### src/rtl/load_store_unit.sv
// Memory-stage load/store unit: drives a valid/ready data-memory request and byte-aligns/extends load data.
// Optional: define MISALIGN_TRAP_EN to trap misaligned accesses instead of aligning them down.
module load_store_unit #(
  parameter int         ADDR_WIDTH = 10,
  parameter logic [4:0] LOAD_TYPE  = 5'b00000,
  parameter logic [4:0] STORE_TYPE = 5'b01000
) (
  input  logic                  Clk,
  input  logic                  Reset,
  input  logic                  Valid_In,
  input  logic [31:0]           Inst_In,
  input  logic [4:0]            Inst_Type_In,
  input  logic [31:0]           Addr_Result_In,
  input  logic [31:0]           Store_Data_In,
  output logic                  Stall_Out,
  output logic                  Valid_Out,
  output logic [31:0]           Inst_Out,
  output logic [31:0]           Register_Data_Out,
  output logic                  Misalign_Out,
  output logic                  Mem_Req_Valid_Out,
  input  logic                  Mem_Req_Ready_In,
  output logic                  Mem_Req_Write_Out,
  output logic [ADDR_WIDTH-1:0] Mem_Req_Addr_Out,
  output logic [31:0]           Mem_Req_Wdata_Out,
  output logic [3:0]            Mem_Req_Byte_En_Out,
  input  logic                  Mem_Rsp_Valid_In,
  input  logic [31:0]           Mem_Rsp_Data_In
);

  typedef enum logic [1:0] {S_IDLE = 2'd0, S_REQ = 2'd1, S_WAIT = 2'd2} state_t;

  state_t      r_state, w_next_state;
  logic        r_is_load;
  logic [2:0]  r_funct3;
  logic [1:0]  r_off;
  logic [31:0] r_pend_inst;

  logic        w_is_load, w_is_store, w_mem_op, w_trap, w_stall;
  logic [2:0]  w_funct3;
  logic [1:0]  w_size, w_off;
  logic [3:0]  w_be;
  logic [31:0] w_wdata;

  // Access size: 0 byte, 1 half, 2 word; unknown funct3 codes fall back to word.
  function automatic logic [1:0] f_size(input logic is_store, input logic [2:0] f3);
    if (is_store) begin
      case (f3)
        3'b000:  f_size = 2'd0;
        3'b001:  f_size = 2'd1;
        default: f_size = 2'd2;
      endcase
    end else begin
      case (f3)
        3'b000, 3'b100: f_size = 2'd0;
        3'b001, 3'b101: f_size = 2'd1;
        default:        f_size = 2'd2;
      endcase
    end
  endfunction

  function automatic logic [31:0] f_load_extend(input logic [31:0] word, input logic [2:0] f3,
                                                input logic [1:0] off);
    logic [7:0]  b;
    logic [15:0] h;
    case (off)
      2'd0:    b = word[7:0];
      2'd1:    b = word[15:8];
      2'd2:    b = word[23:16];
      default: b = word[31:24];
    endcase
    h = off[1] ? word[31:16] : word[15:0];
    case (f3)
      3'b000:  f_load_extend = {{24{b[7]}}, b};
      3'b100:  f_load_extend = {24'h000000, b};
      3'b001:  f_load_extend = {{16{h[15]}}, h};
      3'b101:  f_load_extend = {16'h0000, h};
      default: f_load_extend = word;
    endcase
  endfunction

  assign w_funct3   = Inst_In[14:12];
  assign w_is_load  = (Inst_Type_In == LOAD_TYPE);
  assign w_is_store = (Inst_Type_In == STORE_TYPE);
  assign w_mem_op   = w_is_load || w_is_store;
  assign w_size     = f_size(w_is_store, w_funct3);

  // Byte offset aligned down to the access size; lane data replicated for the chosen size.
  always_comb begin
    w_off   = 2'b00;
    w_be    = 4'b1111;
    w_wdata = Store_Data_In;
    case (w_size)
      2'd0: begin
        w_off   = Addr_Result_In[1:0];
        w_wdata = {4{Store_Data_In[7:0]}};
      end
      2'd1: begin
        w_off   = {Addr_Result_In[1], 1'b0};
        w_wdata = {2{Store_Data_In[15:0]}};
      end
      default: begin
        w_off   = 2'b00;
        w_wdata = Store_Data_In;
      end
    endcase
    if (w_is_store) begin
      case (w_size)
        2'd0:    w_be = 4'b0001 << w_off;
        2'd1:    w_be = w_off[1] ? 4'b1100 : 4'b0011;
        default: w_be = 4'b1111;
      endcase
    end else begin
      w_be = 4'b1111;
    end
  end

`ifdef MISALIGN_TRAP_EN
  logic w_misalign;
  logic r_misalign;
  assign w_misalign = ((w_size == 2'd1) && Addr_Result_In[0]) ||
                      ((w_size == 2'd2) && (Addr_Result_In[1:0] != 2'b00));
  assign w_trap = Valid_In && w_mem_op && w_misalign;

  always_ff @(posedge Clk) begin
    if (Reset) r_misalign <= 1'b0;
    else       r_misalign <= (r_state == S_IDLE) && w_trap;
  end
  assign Misalign_Out = r_misalign;
`else
  assign w_trap       = 1'b0;
  assign Misalign_Out = 1'b0;
`endif

  always_ff @(posedge Clk) begin
    if (Reset) r_state <= S_IDLE;
    else       r_state <= w_next_state;
  end

  // Next state; stall drops in the completing cycle so upstream can advance.
  always_comb begin
    w_next_state = r_state;
    w_stall      = 1'b0;
    case (r_state)
      S_IDLE: begin
        if (Valid_In && w_mem_op && !w_trap) begin
          w_next_state = S_REQ;
          w_stall      = 1'b1;
        end else begin
          w_next_state = S_IDLE;
        end
      end
      S_REQ: begin
        if (Mem_Req_Ready_In) begin
          w_next_state = r_is_load ? S_WAIT : S_IDLE;
          w_stall      = r_is_load;
        end else begin
          w_stall = 1'b1;
        end
      end
      S_WAIT: begin
        if (Mem_Rsp_Valid_In) begin
          w_next_state = S_IDLE;
        end else begin
          w_stall = 1'b1;
        end
      end
      default: w_next_state = S_IDLE;
    endcase
  end
  assign Stall_Out = w_stall;

  always_ff @(posedge Clk) begin
    if (Reset) begin
      Valid_Out           <= 1'b0;
      Inst_Out            <= 32'h0;
      Register_Data_Out   <= 32'h0;
      Mem_Req_Valid_Out   <= 1'b0;
      Mem_Req_Write_Out   <= 1'b0;
      Mem_Req_Addr_Out    <= '0;
      Mem_Req_Wdata_Out   <= 32'h0;
      Mem_Req_Byte_En_Out <= 4'h0;
      r_is_load           <= 1'b0;
      r_funct3            <= 3'b000;
      r_off               <= 2'b00;
      r_pend_inst         <= 32'h0;
    end else begin
      Valid_Out <= 1'b0;
      case (r_state)
        S_IDLE: begin
          if (Valid_In && w_trap) begin
            Valid_Out         <= 1'b1;
            Inst_Out          <= Inst_In;
            Register_Data_Out <= 32'h0;
          end else if (Valid_In && w_mem_op) begin
            Mem_Req_Valid_Out   <= 1'b1;
            Mem_Req_Write_Out   <= w_is_store;
            Mem_Req_Addr_Out    <= Addr_Result_In[ADDR_WIDTH+1:2];
            Mem_Req_Wdata_Out   <= w_wdata;
            Mem_Req_Byte_En_Out <= w_be;
            r_is_load           <= w_is_load;
            r_funct3            <= w_funct3;
            r_off               <= w_off;
            r_pend_inst         <= Inst_In;
          end else if (Valid_In) begin
            Valid_Out         <= 1'b1;
            Inst_Out          <= Inst_In;
            Register_Data_Out <= Addr_Result_In;
          end else begin
            Valid_Out <= 1'b0;
          end
        end
        S_REQ: begin
          if (Mem_Req_Ready_In) begin
            Mem_Req_Valid_Out <= 1'b0;
            if (!r_is_load) begin
              Valid_Out         <= 1'b1;
              Inst_Out          <= r_pend_inst;
              Register_Data_Out <= 32'h0;
            end else begin
              Valid_Out <= 1'b0;
            end
          end else begin
            Mem_Req_Valid_Out <= 1'b1;
          end
        end
        S_WAIT: begin
          if (Mem_Rsp_Valid_In) begin
            Valid_Out         <= 1'b1;
            Inst_Out          <= r_pend_inst;
            Register_Data_Out <= f_load_extend(Mem_Rsp_Data_In, r_funct3, r_off);
          end else begin
            Valid_Out <= 1'b0;
          end
        end
        default: Mem_Req_Valid_Out <= 1'b0;
      endcase
    end
  end

endmodule

### config.mk
export PLATFORM = asap7
export DESIGN_NAME = load_store_unit
export DESIGN_NICKNAME = d
export VERILOG_FILES = /design/src/rtl/load_store_unit.sv
export SDC_FILE = /design/constraint.sdc
export NUM_CORES = 1
export LEC_CHECK = 0
export BUFFER_PORTS_ARGS = -buffer_cell BUFx2_ASAP7_75t_R
export CAP_MARGIN = 20
export CORE_MARGIN = 1.2
export CORE_UTILIZATION = 30
export CORNER = BC
export CTS_CLUSTER_SIZE = 14
export DETAILED_ROUTE_END_ITERATION = 8
export SETUP_SLACK_MARGIN = 5.0
export SYNTH_ARGS = -nofsm -noshare
export SYNTH_HDL_FRONTEND = slang
export SYNTH_SLANG_ARGS = --single-unit
### constraint.sdc
# times in ps, capacitances in fF
create_clock -name Clk -period 245 [get_ports Clk]
set_input_delay 49 -clock Clk [delete_from_list [all_inputs] [get_ports Clk]]
set_output_delay 49 -clock Clk [all_outputs]
set_load 2 [all_outputs]
* Yosys cells after proc, flatten, opt, wreduce, memory -nomap -nowiden
Index checks and enable logic that the tools add are counted.
** Storage, ports and cells
- Flip-flop bits (word level) :: 153
- Output and inout port bits :: 115
** Cells by class
- Equality and inequality tests :: 18
- Muxes and demuxes :: 41
- Reductions and logical operators :: 15
- Bitwise logic cells :: 1
- Shift-type cells :: 1
** Operator list (count)
- $mux W32 :: 10
- $pmux W32 S3 :: 2
- $pmux W32 S4 :: 1
- $pmux W32 S2 :: 1
- $pmux W8 S3 :: 1
- $mux W16 :: 1
- $eq A3 B3 Y1 const B :: 4
- $ne A2 B2 Y1 const B :: 6
- $pmux W2 S2 :: 3
- $mux W1 :: 11
- $pmux W1 S3 :: 3
- $mux W2 :: 4
- $mux W4 :: 2
- $pmux W4 S2 :: 1
- $eq A2 B1 Y1 const B :: 3
- $eq A3 B1 Y1 const B :: 2
- $logic_not A2 Y1 :: 3
- $logic_not A3 Y1 :: 2
- $pmux W2 S3 :: 1
- $reduce_and A2 Y1 :: 3
- $reduce_and A6 Y1 :: 1
- $eq A5 B4 Y1 const B :: 1
- $logic_not A5 Y1 :: 1
- $eq A2 B2 Y1 const B :: 2
- other kinds (6) :: 7

* Depth between registers and ports, before layout
Gate-level depths: netlist (run 1).
- Depth in word-level cells :: 9
- Mapped depth :: 8
- Depth with buffers taken out :: 5

* Worst setup path after synthesis (run 1)
No wires, ideal clock.
- Kind :: input to output
- Start :: input port Inst_Type_In[1]
- End :: output port Stall_Out
- Buffers on the path :: 2
- Required time :: 196.0 ps
- Stages :: 6
- Arrival time :: 190.5 ps
- Setup slack :: 5.5 ps
- Cells stage by stage :: OR4x2 > OR3x1 > BUFx3 > BUFx2 > OA21x2 > NAND2x1
** Between the ends
- Cells in the longest elaborated chain, start to end :: 5
** Ends and longest elaborated chain
- start, declared :: RTL line 12 : input logic [4:0] Inst_Type_In,
- $eq A5 B4 Y1 / $logic_not A5 Y1 (equally long branches) :: RTL line 83, 82
- $logic_or A1 B1 Y1 * :: RTL line 84 : assign w_mem_op = w_is_load || w_is_store;
- $logic_and A1 B1 Y1 * :: RTL line 145 : if (Valid_In && w_mem_op && !w_trap) begin
- $mux W1 * :: RTL line 145
- $pmux W1 S3 * :: RTL line 143 : case (r_state)
- end, declared :: RTL line 15 : output logic Stall_Out,
Mark *: on every way between the ends. The rest lies on a longest branch, timed or not.

* Worst setup path after layout (run 1)
- Start :: register r_state[1]
- End :: output port Stall_Out
** Between the ends
- Cells in the longest elaborated chain, start to end :: 2
** Ends and longest elaborated chain
- start, declared :: RTL line 32 : state_t r_state, w_next_state;
- start signal, assigned :: RTL line 136 : else r_state <= w_next_state;
- $eq A2 B2 Y1, or another cell as far along :: RTL line 143
- $pmux W1 S3 * :: RTL line 143
Marked as above.

==> impl_metrics.json, run 1 <==
{
  "worstHoldStart": "Inst_In[7]",
  "grt_start_max_net_pins": 75,
  "max-slew-margin-rel": 0.476,
  "synth-warning-count": 1,
  "vias_per_cell": 7.24,
  "remaining_drc_errors": 0,
  "detailroute.wirelength.m4_um": 305,
  "grt.overflow.total": 0,
  "clk_pin_slew_worst_paths_ps": 13,
  "post_drt_wl_per_cell_um": 2.54,
  "synth.avg_cell_area_um2": 0.125,
  "placement.io_buffers": 251,
  "holdCritPathClass": "primary input to flip-flop",
  "wl_m2_um": 1410,
  "hold-path-cell-count": 2,
  "clk_latency_ps": 66,
  "drtIter0Drc": 203,
  "post_route_cells_drive_above_1_share": 0.438,
  "final_max_slew_viol_count": 0,
  "cts.path.max_buffers": 2,
  "rsz_0062_raised_after_global_routing": "true",
  "crit_type": "flip-flop to output pin",
  "netlist.area_leader.share": 0.358,
  "failing_checks": "setup timing",
  "r2r_slack_ps": 13,
  "r2r-end": "Register_Data_Out[19]",
  "num-nets-final": 1360,
  "crit_path_top_delay_cell": "DFFHQNx2_ASAP7_75t_R",
  "ant_nets": 0,
  "final_hold_viol_count": 0,
  "floorplan.rows": 74,
  "finalClockSkew_ps": 5.56,
  "coreArea_um2": 401,
  "critical_path.max_stage_delay_ps": 47,
  "netlist_top_cells_area": "DFFHQNx1_ASAP7_75t_R, OA211x2_ASAP7_75t_R, NAND2x1_ASAP7_75t_R, INVx1_ASAP7_75t_R, AOI221x1_ASAP7_75t_R",
  "crit_path_max_fanout": 3,
  "timing.critical_path.required_ps": 196,
  "whs_endpoint": "r_pend_inst[7]",
  "syn-instance-count": 980,
  "synth-main-ff-cell": "DFFHQNx1_ASAP7_75t_R",
  "most_frequently_used_cell_type_in_the_post_synthesis_netlist": "INVx1_ASAP7_75t_R",
  "multi_input_comb_area_um2": 63.4,
  "cts_tree": "built",
  "finalCritPeriodShare": 1.00,
  "placed_cells": 1334,
  "htree_num_levels": 4,
  "via_count": 10009,
  "area.sequential_um2": 43.8,
  "outcome": "finished, violations left",
  "cp.arrival_ps": 196,
  "die_height_um": 22.6,
  "pin_count": 253,
  "grtUsageTotal": 0.0823,
  "finish_stage_setup_viols": 0,
  "timing.final.ws_setup_ps": -0.000444,
  "area_enclosed_by_the_die_boundary_um2": 510,
  "grt_pass1_vias": 9272,
  "layoutNonFillerInstCount": 1383,
  "tritoncts.num_buffers": 17,
  "regToRegStartpoint": "r_state[0]",
  "detail_route.wirelength_um": 3510,
  "critPathBufInv": 1,
  "timing.fmax_mhz": 4080,
  "gp_routability_congestion": 0.557,
  "cp_common_cell": "NAND2x1_ASAP7_75t_R",
  "synth_async_sr_flop_share": 0,
  "layout.filler_cells": 1987,
  "crit_path_time_final_ps": 245,
  "floorplan.die.width_um": 22.6,
  "diodes": 0,
  "dominant_cell_type_by_area_after_synthesis": "DFFHQNx1_ASAP7_75t_R",
  "area.growth.synth_to_final_pct": 22.9,
  "endpoint_kind": "output pin",
  "synthesis.area_um2": 122,
  "place.detailed.hpwl_um": 2570,
  "grt_first_pass_wirelength_um": 5210,
  "irDropWorstVdd_uv": 5620,
  "ys_seq_area_frac": 0.358,
  "synth_cell_types": 31,
  "cp_cell_sequence": "NAND2x1 > OR3x4 > OA21x2 > NAND2x1 > BUFx3",
  "synth_nets": 1118,
  "start_util": 0.304,
  "finalSetupTns_ps": 0,
  "cts_num_sinks": 150,
  "drt_pass1_iterations": 5,
  "synth_commonest_cells": "INVx1_ASAP7_75t_R, DFFHQNx1_ASAP7_75t_R, OA211x2_ASAP7_75t_R",
  "worst_slew_pin_slew_ps": 168,
  "synth-seq-cells": 150,
  "highest_layer": "M5",
  "depth_of_the_most_critical_reg_to_reg_path": 8,
  "wl_m3_um": 1600,
  "root_buffer": "BUFx4_ASAP7_75t_R",
  "power_per_cell_area_nw_per_um2": 16200,
  "cell_leakage_power_nw": 93.2,
  "worstSetupStartpointType": "flip-flop",
  "category_of_cells_accounting_for_the_largest_share_of_critical_path_delay": "simple AND/OR/NAND/NOR gates",
  "maxCapViolations": 0
}
## metrics by stage
| stage | hold slack [ps] | area (µm²) | power [mW] | util | setup slack, ps |
|---|---|---|---|---|---|
| floorplan | 39.1 | 122 | 1.29 | - | 5.52 |
| global placement | 40.2 | 142 | 1.42 | 0.355 | -0.334 |
| detailed placement | 40.2 | 142 | 1.42 | 0.355 | -1.81 |
| CTS | 0.371 | 150 | 2.45 | 0.373 | -2.82 |
| global route | 0.254 | 150 | 2.50 | 0.374 | -8.46 |
| finish | 5.78 | 150 | 2.43 | 0.374 | -0.000444 |
## kinds of logic (layout without fill, tap and decap cells)
| group | count (synthesis) | after routing | share of synthesized area |
|---|---|---|---|
| AO/OA/AOI/OAI | 322 | 322 | 0.344 |
| flip-flops | 150 | 150 | 0.358 |
| XOR/XNOR | 1 | 1 | 0.00131 |
| other | 1 | 1 | 0.000358 |
| AND/OR/NAND/NOR | 241 | 241 | 0.173 |
| buffers and inverters | 265 | 520 | 0.123 |
## sequential cells by signal, summed over array words and instances (netlist names)
register,count
Inst_Out,32
Mem_Req_Addr_Out,10
Mem_Req_Byte_En_Out,4
Mem_Req_Valid_Out,1
Mem_Req_Wdata_Out,32
Mem_Req_Write_Out,1
Register_Data_Out,32
Valid_Out,1
r_funct3,2
r_is_load,1
r_off,2
r_pend_inst,30
r_state,2
## cells in the final DEF, fill, tap and decap left out, types with 18 or more instances in the layout
cell type	n
AOI221x1_ASAP7_75t_R	35
AND2x2_ASAP7_75t_R	18
OA21x2_ASAP7_75t_R	24
OR2x2_ASAP7_75t_R	19
BUFx3_ASAP7_75t_R	36
AOI211x1_ASAP7_75t_R	33
DFFHQNx1_ASAP7_75t_R	149
BUFx2_ASAP7_75t_R	258
OA211x2_ASAP7_75t_R	111
NAND2x1_ASAP7_75t_R	92
AND3x1_ASAP7_75t_R	44
AO21x1_ASAP7_75t_R	61
OR3x1_ASAP7_75t_R	28
INVx1_ASAP7_75t_R	174
NOR2x1_ASAP7_75t_R	35
## where the power goes
group / total (mW) / internal (mW) / switching (mW)
combinational: 0.390 / 0.190 / 0.200
sequential: 1.01 / 0.980 / 0.0305
clock: 1.03 / 0.614 / 0.419
## layout make-up
| cell class | instances | area share |
|---|---|---|
| Multi-Input combinational cell | 564 | 0.422 |
| Clock buffer | 22 | 0.0335 |
| Tie cell | 1 | 0.000291 |
| Inverter | 177 | 0.0518 |
| Timing Repair Buffer | 311 | 0.164 |
| Tap cell | 148 | 0.0287 |
| Clock inverter | 10 | 0.00757 |
| Sequential cell | 150 | 0.291 |
## worst max path at each step
stage               depth (start not counted)                     to             from
floorplan                                   6              Stall_Out  Inst_Type_In[1]
global placement                            7  Register_Data_Out[17]  Inst_Type_In[1]
detailed placement                          7  Register_Data_Out[21]  Inst_Type_In[1]
CTS                                         5              Stall_Out       r_state[1]
global route                                5              Stall_Out       r_state[1]
finish                                      5              Stall_Out       r_state[1]
## timing repair
action,4_1_cts,5_1_grt
gates resized for setup,3,1
pin swaps,2,0
endpoints found under the hold margin,0,8
setup buffers,9,0
hold buffers,0,8
endpoints found under the setup margin,1,2
## per-layer routing
| metal | track usage | vias up |
|---|---|---|
| M7 | 0 | - |
| M6 | 0 | 0 |
| M5 | 0.0339 | 0 |
| M4 | 0.0311 | 168 |
| M3 | 0.154 | 604 |
| M2 | 0.185 | 5372 |
| M1 | - | 3865 |
Power figures use the tool's default switching activity.
==> run 2: changes to the inputs <==
- GPL_ROUTABILITY_DRIVEN: not set -> 1
- clock period: 245 -> 280 ps (I/O delays scaled with it)
==> run 2 against run 1 <==
Compared with the run above: worst setup slack improved by 17 ps; sequential power fell by 12%; hold slack improved by 5.3 ps; via count fell by 0.88%; non-clock buffer count fell by 25; first-iteration DRC count rose by 25%; the run now ends clean; count of clock-buffer cells in the layout rose by 6.
==> impl_metrics.json, run 2 (synthesized netlist as in run 1, its figures left out) <==
{
  "outcome": "complete, no violations",
  "endpoint_kind": "output pin",
  "final_max_slew_viol_count": 0,
  "crit_path_start": "r_state[1]",
  "cts.path.max_buffers": 2,
  "remaining_drc_errors": 0,
  "pin_count": 253,
  "worst_slew_pin_slew_ps": 169,
  "floorplan.rows": 74,
  "critPathBufInv": 1,
  "grt_first_pass_wirelength_um": 5180,
  "drtIter0Drc": 253,
  "cts_hold_buf": 0,
  "holdCritPathClass": "primary input to flip-flop",
  "timing.fmax_mhz": 3800,
  "finalClockSkew_ps": 7.16,
  "gp_routability_congestion": 0.541,
  "grt.overflow.total": 0,
  "crit_type": "flip-flop to output pin",
  "wl_m3_um": 1570,
  "biggestRegsByFlops": "Inst_Out (32), Mem_Req_Wdata_Out (32), Register_Data_Out (32)",
  "dpl_worst_slack_ps": 22.4,
  "crit_path_top_delay_cell": "DFFHQNx2_ASAP7_75t_R",
  "detail_route.wirelength_um": 3530,
  "tritoncts.num_buffers": 17,
  "post_drt_wl_per_cell_um": 2.60,
  "floorplan.die.width_um": 22.6,
  "drt_pass1_iterations": 4,
  "clk_pin_slew_worst_paths_ps": 13,
  "finalCritPeriodShare": 0.941,
  "wl_m2_um": 1430,
  "die_height_um": 22.6,
  "finish_stage_setup_viols": 0,
  "coreArea_um2": 401,
  "maxCapViolations": 0,
  "timing.critical_path.required_ps": 224,
  "placement.io_buffers": 251,
  "num-nets-final": 1336,
  "clk_latency_ps": 66,
  "layout_commonest_cell": "BUFx2_ASAP7_75t_R",
  "area_enclosed_by_the_die_boundary_um2": 510,
  "final_hold_viol_count": 0,
  "cp.arrival_ps": 207,
  "htree_num_levels": 4,
  "cell_leakage_power_nw": 90.5,
  "rsz_0062_raised_after_global_routing": "false",
  "finalCoreUtilization": 0.369,
  "detailroute.wirelength.m4_um": 330,
  "grt_pass1_vias": 9128,
  "finalSetupTns_ps": 0,
  "regToRegStartpoint": "r_state[1]",
  "layout.cells.most_common_list": "BUFx2_ASAP7_75t_R, INVx1_ASAP7_75t_R, DFFHQNx1_ASAP7_75t_R, OA211x2_ASAP7_75t_R, NAND2x1_ASAP7_75t_R",
  "grt_start_max_net_pins": 59,
  "crit_path_max_fanout": 5,
  "cts_num_sinks": 150,
  "diodes": 0,
  "critical_path.max_stage_delay_ps": 51,
  "cp_cell_sequence": "NAND2x1 > OR3x4 > OA21x2 > NAND2x1 > BUFx2",
  "place.detailed.hpwl_um": 2580,
  "timing.final.ws_setup_ps": 16.6,
  "irDropWorstVdd_uv": 6020,
  "vias_per_cell": 7.30,
  "power_per_cell_area_nw_per_um2": 15000,
  "area.growth.synth_to_final_pct": 21.3,
  "cts_tree": "built",
  "worstHoldStart": "Inst_In[20]",
  "start_util": 0.304,
  "cp_common_cell": "NAND2x1_ASAP7_75t_R",
  "worstSetupStartpointType": "flip-flop",
  "max-slew-margin-rel": 0.473,
  "crit_path_time_final_ps": 263,
  "via_count": 9921,
  "ant_nets": 0,
  "root_buffer": "BUFx4_ASAP7_75t_R",
  "post_route_cells_drive_above_1_share": 0.426,
  "grtUsageTotal": 0.0820,
  "category_of_cells_accounting_for_the_largest_share_of_critical_path_delay": "simple AND/OR/NAND/NOR gates"
}
-- run 2: metal layers --
metal  vias to the layer above  share of wire  GRT usage
M7                           -              0          0
M6                           0              0          0
M5                           0          0.056     0.0324
M4                         164          0.094     0.0307
M3                         602           0.45      0.150
M2                        5335           0.40      0.191
M1                        3820              -          -
-- run 2: power breakdown --
group	internal [mW]	switching, mW	total (mW)
combinational	0.158	0.174	0.332
clock	0.666	0.344	1.01
sequential	0.858	0.0263	0.884
-- run 2: area by class of cell --
class                           count  area, µm²
Clock buffer                       28       6.43
Timing Repair Buffer              286       21.9
Clock inverter                      4      0.365
Inverter                          177       7.77
Tie cell                            1     0.0437
Fill cell                        1987        253
Multi-Input combinational cell    565       63.6
Tap cell                          148       4.32
Sequential cell                   150       43.8
-- run 2: worst paths after layout --
| path | cells past startpoint | endpoint | slack, ps |
|---|---|---|---|
| max reg2reg | 6 | Register_Data_Out[11] | 33 |
| max | 5 | Stall_Out | 17 |
| min reg2reg | 1 | Inst_Out[11] | 40 |
| min | 2 | r_pend_inst[20] | 11 |
-- run 2: through the flow --
| step | hold slack [ps] | instances | cell area (µm²) | power (mW) |
|---|---|---|---|---|
| after floorplan | 39.1 | 980 | 122 | 1.12 |
| after detailed placement | 40.2 | 1322 | 141 | 1.24 |
| final | 11.1 | 1359 | 148 | 2.23 |
| after global placement | 40.2 | 1322 | 141 | 1.24 |
| after global routing | 6.20 | 1359 | 148 | 2.28 |
| after CTS | 9.26 | 1356 | 148 | 2.24 |
-- run 2: timing repair --
item,4_1_cts,5_1_grt
resized for setup,1,0
setup endpoints to repair,1,1
cloned,1,0
pin swaps,1,1
setup buffers,1,3
==> run 3: changes to the inputs <==
- CORE_MARGIN: 1.2 -> 1
==> run 3 against run 2 <==
Compared with the run above: utilization down 0.39 points; sequential power about the same; largest cell class unchanged; combinational power about the same; routed wire length is 1.0% lower; global-route usage rose by 0.33 points; die area fell by 3.5%; via count is 0.85% higher; worst setup slack lost 0.78 ps; register-to-register slack gained 8 ps; critical endpoint unchanged.
==> impl_metrics.json, run 3 (synthesized netlist as in run 1, its figures left out) <==
{
  "outcome": "complete, no violations",
  "pin_count": 253,
  "cts_num_sinks": 150,
  "post_route_cells_drive_above_1_share": 0.427,
  "via_count": 10005,
  "rsz_0062_raised_after_global_routing": "false",
  "switchingPower_mw": 0.548,
  "cts_tree": "built",
  "placement.io_buffers": 251,
  "drt_pass1_iterations": 4,
  "drtIter0Drc": 217,
  "final_hold_viol_count": 0,
  "endpoint_kind": "output pin",
  "cell_internal_pwr_mw": 1.50,
  "worst_slew_pin_slew_ps": 133,
  "diodes": 0,
  "finish.instance_area_um2": 147,
  "finalClockSkew_ps": 6.61,
  "grt.overflow.total": 0,
  "root_buffer": "BUFx4_ASAP7_75t_R",
  "dpl_cell_area_um2": 141,
  "power_switching_share": 0.268,
  "gp_routability_congestion": 0.568,
  "power_per_cell_area_nw_per_um2": 13900,
  "clock_power_share": 0.405,
  "power_frac_comb": 0.163,
  "timing.critical_path.required_ps": 224,
  "tritoncts.num_buffers": 17,
  "hold-path-cell-count": 2,
  "layout.filler_cells": 1996,
  "start_util": 0.304,
  "layout_commonest_cell": "BUFx2_ASAP7_75t_R",
  "detail_route.wirelength_um": 3490,
  "cp.arrival_ps": 208,
  "cell_leakage_power_nw": 89.0,
  "layoutNonFillerInstCount": 1360,
  "post_drt_wl_per_cell_um": 2.57,
  "place.detailed.hpwl_um": 2550,
  "holdCritPathClass": "primary input to flip-flop",
  "whs_endpoint": "r_pend_inst[15]",
  "coreArea_um2": 402,
  "final_max_slew_viol_count": 0,
  "grt_pass1_vias": 9241,
  "regToRegStartpoint": "r_state[1]",
  "worstHoldStart": "Inst_In[15]",
  "worstSetupStartpointType": "flip-flop",
  "clk_latency_ps": 67,
  "remaining_drc_errors": 0,
  "finalCritPeriodShare": 0.944,
  "area.growth.synth_to_final_pct": 20.3,
  "timing.fmax_mhz": 3780,
  "irDropWorstVdd_uv": 5480,
  "r2r-end": "Register_Data_Out[26]",
  "maxCapViolations": 0,
  "layout.cells.most_common_list": "BUFx2_ASAP7_75t_R, INVx1_ASAP7_75t_R, DFFHQNx1_ASAP7_75t_R, OA211x2_ASAP7_75t_R, NAND2x1_ASAP7_75t_R",
  "num-nets-final": 1337,
  "grt_first_pass_wirelength_um": 5150,
  "max-slew-margin-rel": 0.583,
  "crit_path_time_final_ps": 264,
  "finish_stage_setup_viols": 0,
  "multi_input_comb_area_um2": 63.6,
  "clk_pin_slew_worst_paths_ps": 14,
  "grtUsageTotal": 0.0853,
  "die_height_um": 22.2,
  "floorplan.rows": 74,
  "finalSetupTns_ps": 0,
  "grt_start_max_net_pins": 48,
  "vias_per_cell": 7.36,
  "floorplan.die.width_um": 22.2,
  "power_frac_seq": 0.432,
  "crit_type": "flip-flop to output pin",
  "depth_of_the_most_critical_reg_to_reg_path": 8,
  "ant_nets": 0,
  "crit_path_max_fanout": 7,
  "placed_cells": 1324,
  "area.sequential_um2": 43.8,
  "cts.path.max_buffers": 2,
  "biggestRegsByFlops": "Inst_Out (32), Mem_Req_Wdata_Out (32), Register_Data_Out (32)",
  "r2r_slack_ps": 41,
  "htree_num_levels": 4,
  "area_enclosed_by_the_die_boundary_um2": 492
}
-- run 3: worst max-delay path by stage --
stage,from,end,slack (ps),cells past startpoint
6_report,r_state[1],Stall_Out,16,6
5_1_grt,r_state[1],Stall_Out,7,6
4_1_cts,r_state[1],Stall_Out,15,6
3_5_place_dp,Inst_Type_In[4],Stall_Out,19,6
3_3_place_gp,Inst_Type_In[4],Stall_Out,19,6
2_1_floorplan,Inst_Type_In[1],Stall_Out,27,6
-- run 3: final cells by class --
cell class / instances / share of cell area
multi-input cells: 565 / 0.432
flip-flops and latches: 150 / 0.298
repair buffers: 287 / 0.151
inverters: 177 / 0.0530
clock buffers: 24 / 0.0319
well taps: 148 / 0.0294
clock inverters: 8 / 0.00476
tie cells: 1 / 0.000298
-- run 3: power by group through the flow --
| stage | clock network [mW] | logic, mW | registers [mW] |
|---|---|---|---|
| 2_1_floorplan | 0 | 0.220 | 0.904 |
| 3_3_place_gp | 0 | 0.333 | 0.908 |
| 3_5_place_dp | 0 | 0.334 | 0.908 |
| 4_1_cts | 0.839 | 0.335 | 0.884 |
| 5_1_grt | 0.869 | 0.351 | 0.886 |
| 6_report | 0.829 | 0.334 | 0.884 |
-- run 3: through the flow --
stage | worst slack (ps) | util | hold WS [ps] | power (mW)
4_1_cts | 14.8 | 0.365 | 7.76 | 2.06
2_1_floorplan | 26.5 | - | 39.1 | 1.12
3_3_place_gp | 19.1 | 0.351 | 40.4 | 1.24
6_report | 15.8 | 0.365 | 11.0 | 2.05
5_1_grt | 6.75 | 0.365 | 6.07 | 2.11
3_5_place_dp | 18.8 | 0.351 | 40.1 | 1.24
-- run 3: per-layer routing --
layer  wire (µm)  track usage  part of all wire
M7             2            0           0.00057
M6             0            0                 0
M5           211       0.0387             0.060
M4           334       0.0307             0.096
M3          1540        0.153              0.44
M2          1410        0.198              0.40
-- run 3: what timing repair did --
item	CTS	global route
endpoints found under the setup margin	1	0
hold buffers	0	0
gates resized for setup	2	0
setup buffers	3	0
-- run 3: critical path: stages (launching register included) --
cell and delay, ps:
DFFHQNx2_ASAP7_75t_R 43, BUFx3_ASAP7_75t_R 21, INVx2_ASAP7_75t_R 11, NAND2x1_ASAP7_75t_R 13
OA22x2_ASAP7_75t_R 23, NAND2x1_ASAP7_75t_R 12, BUFx2_ASAP7_75t_R 17
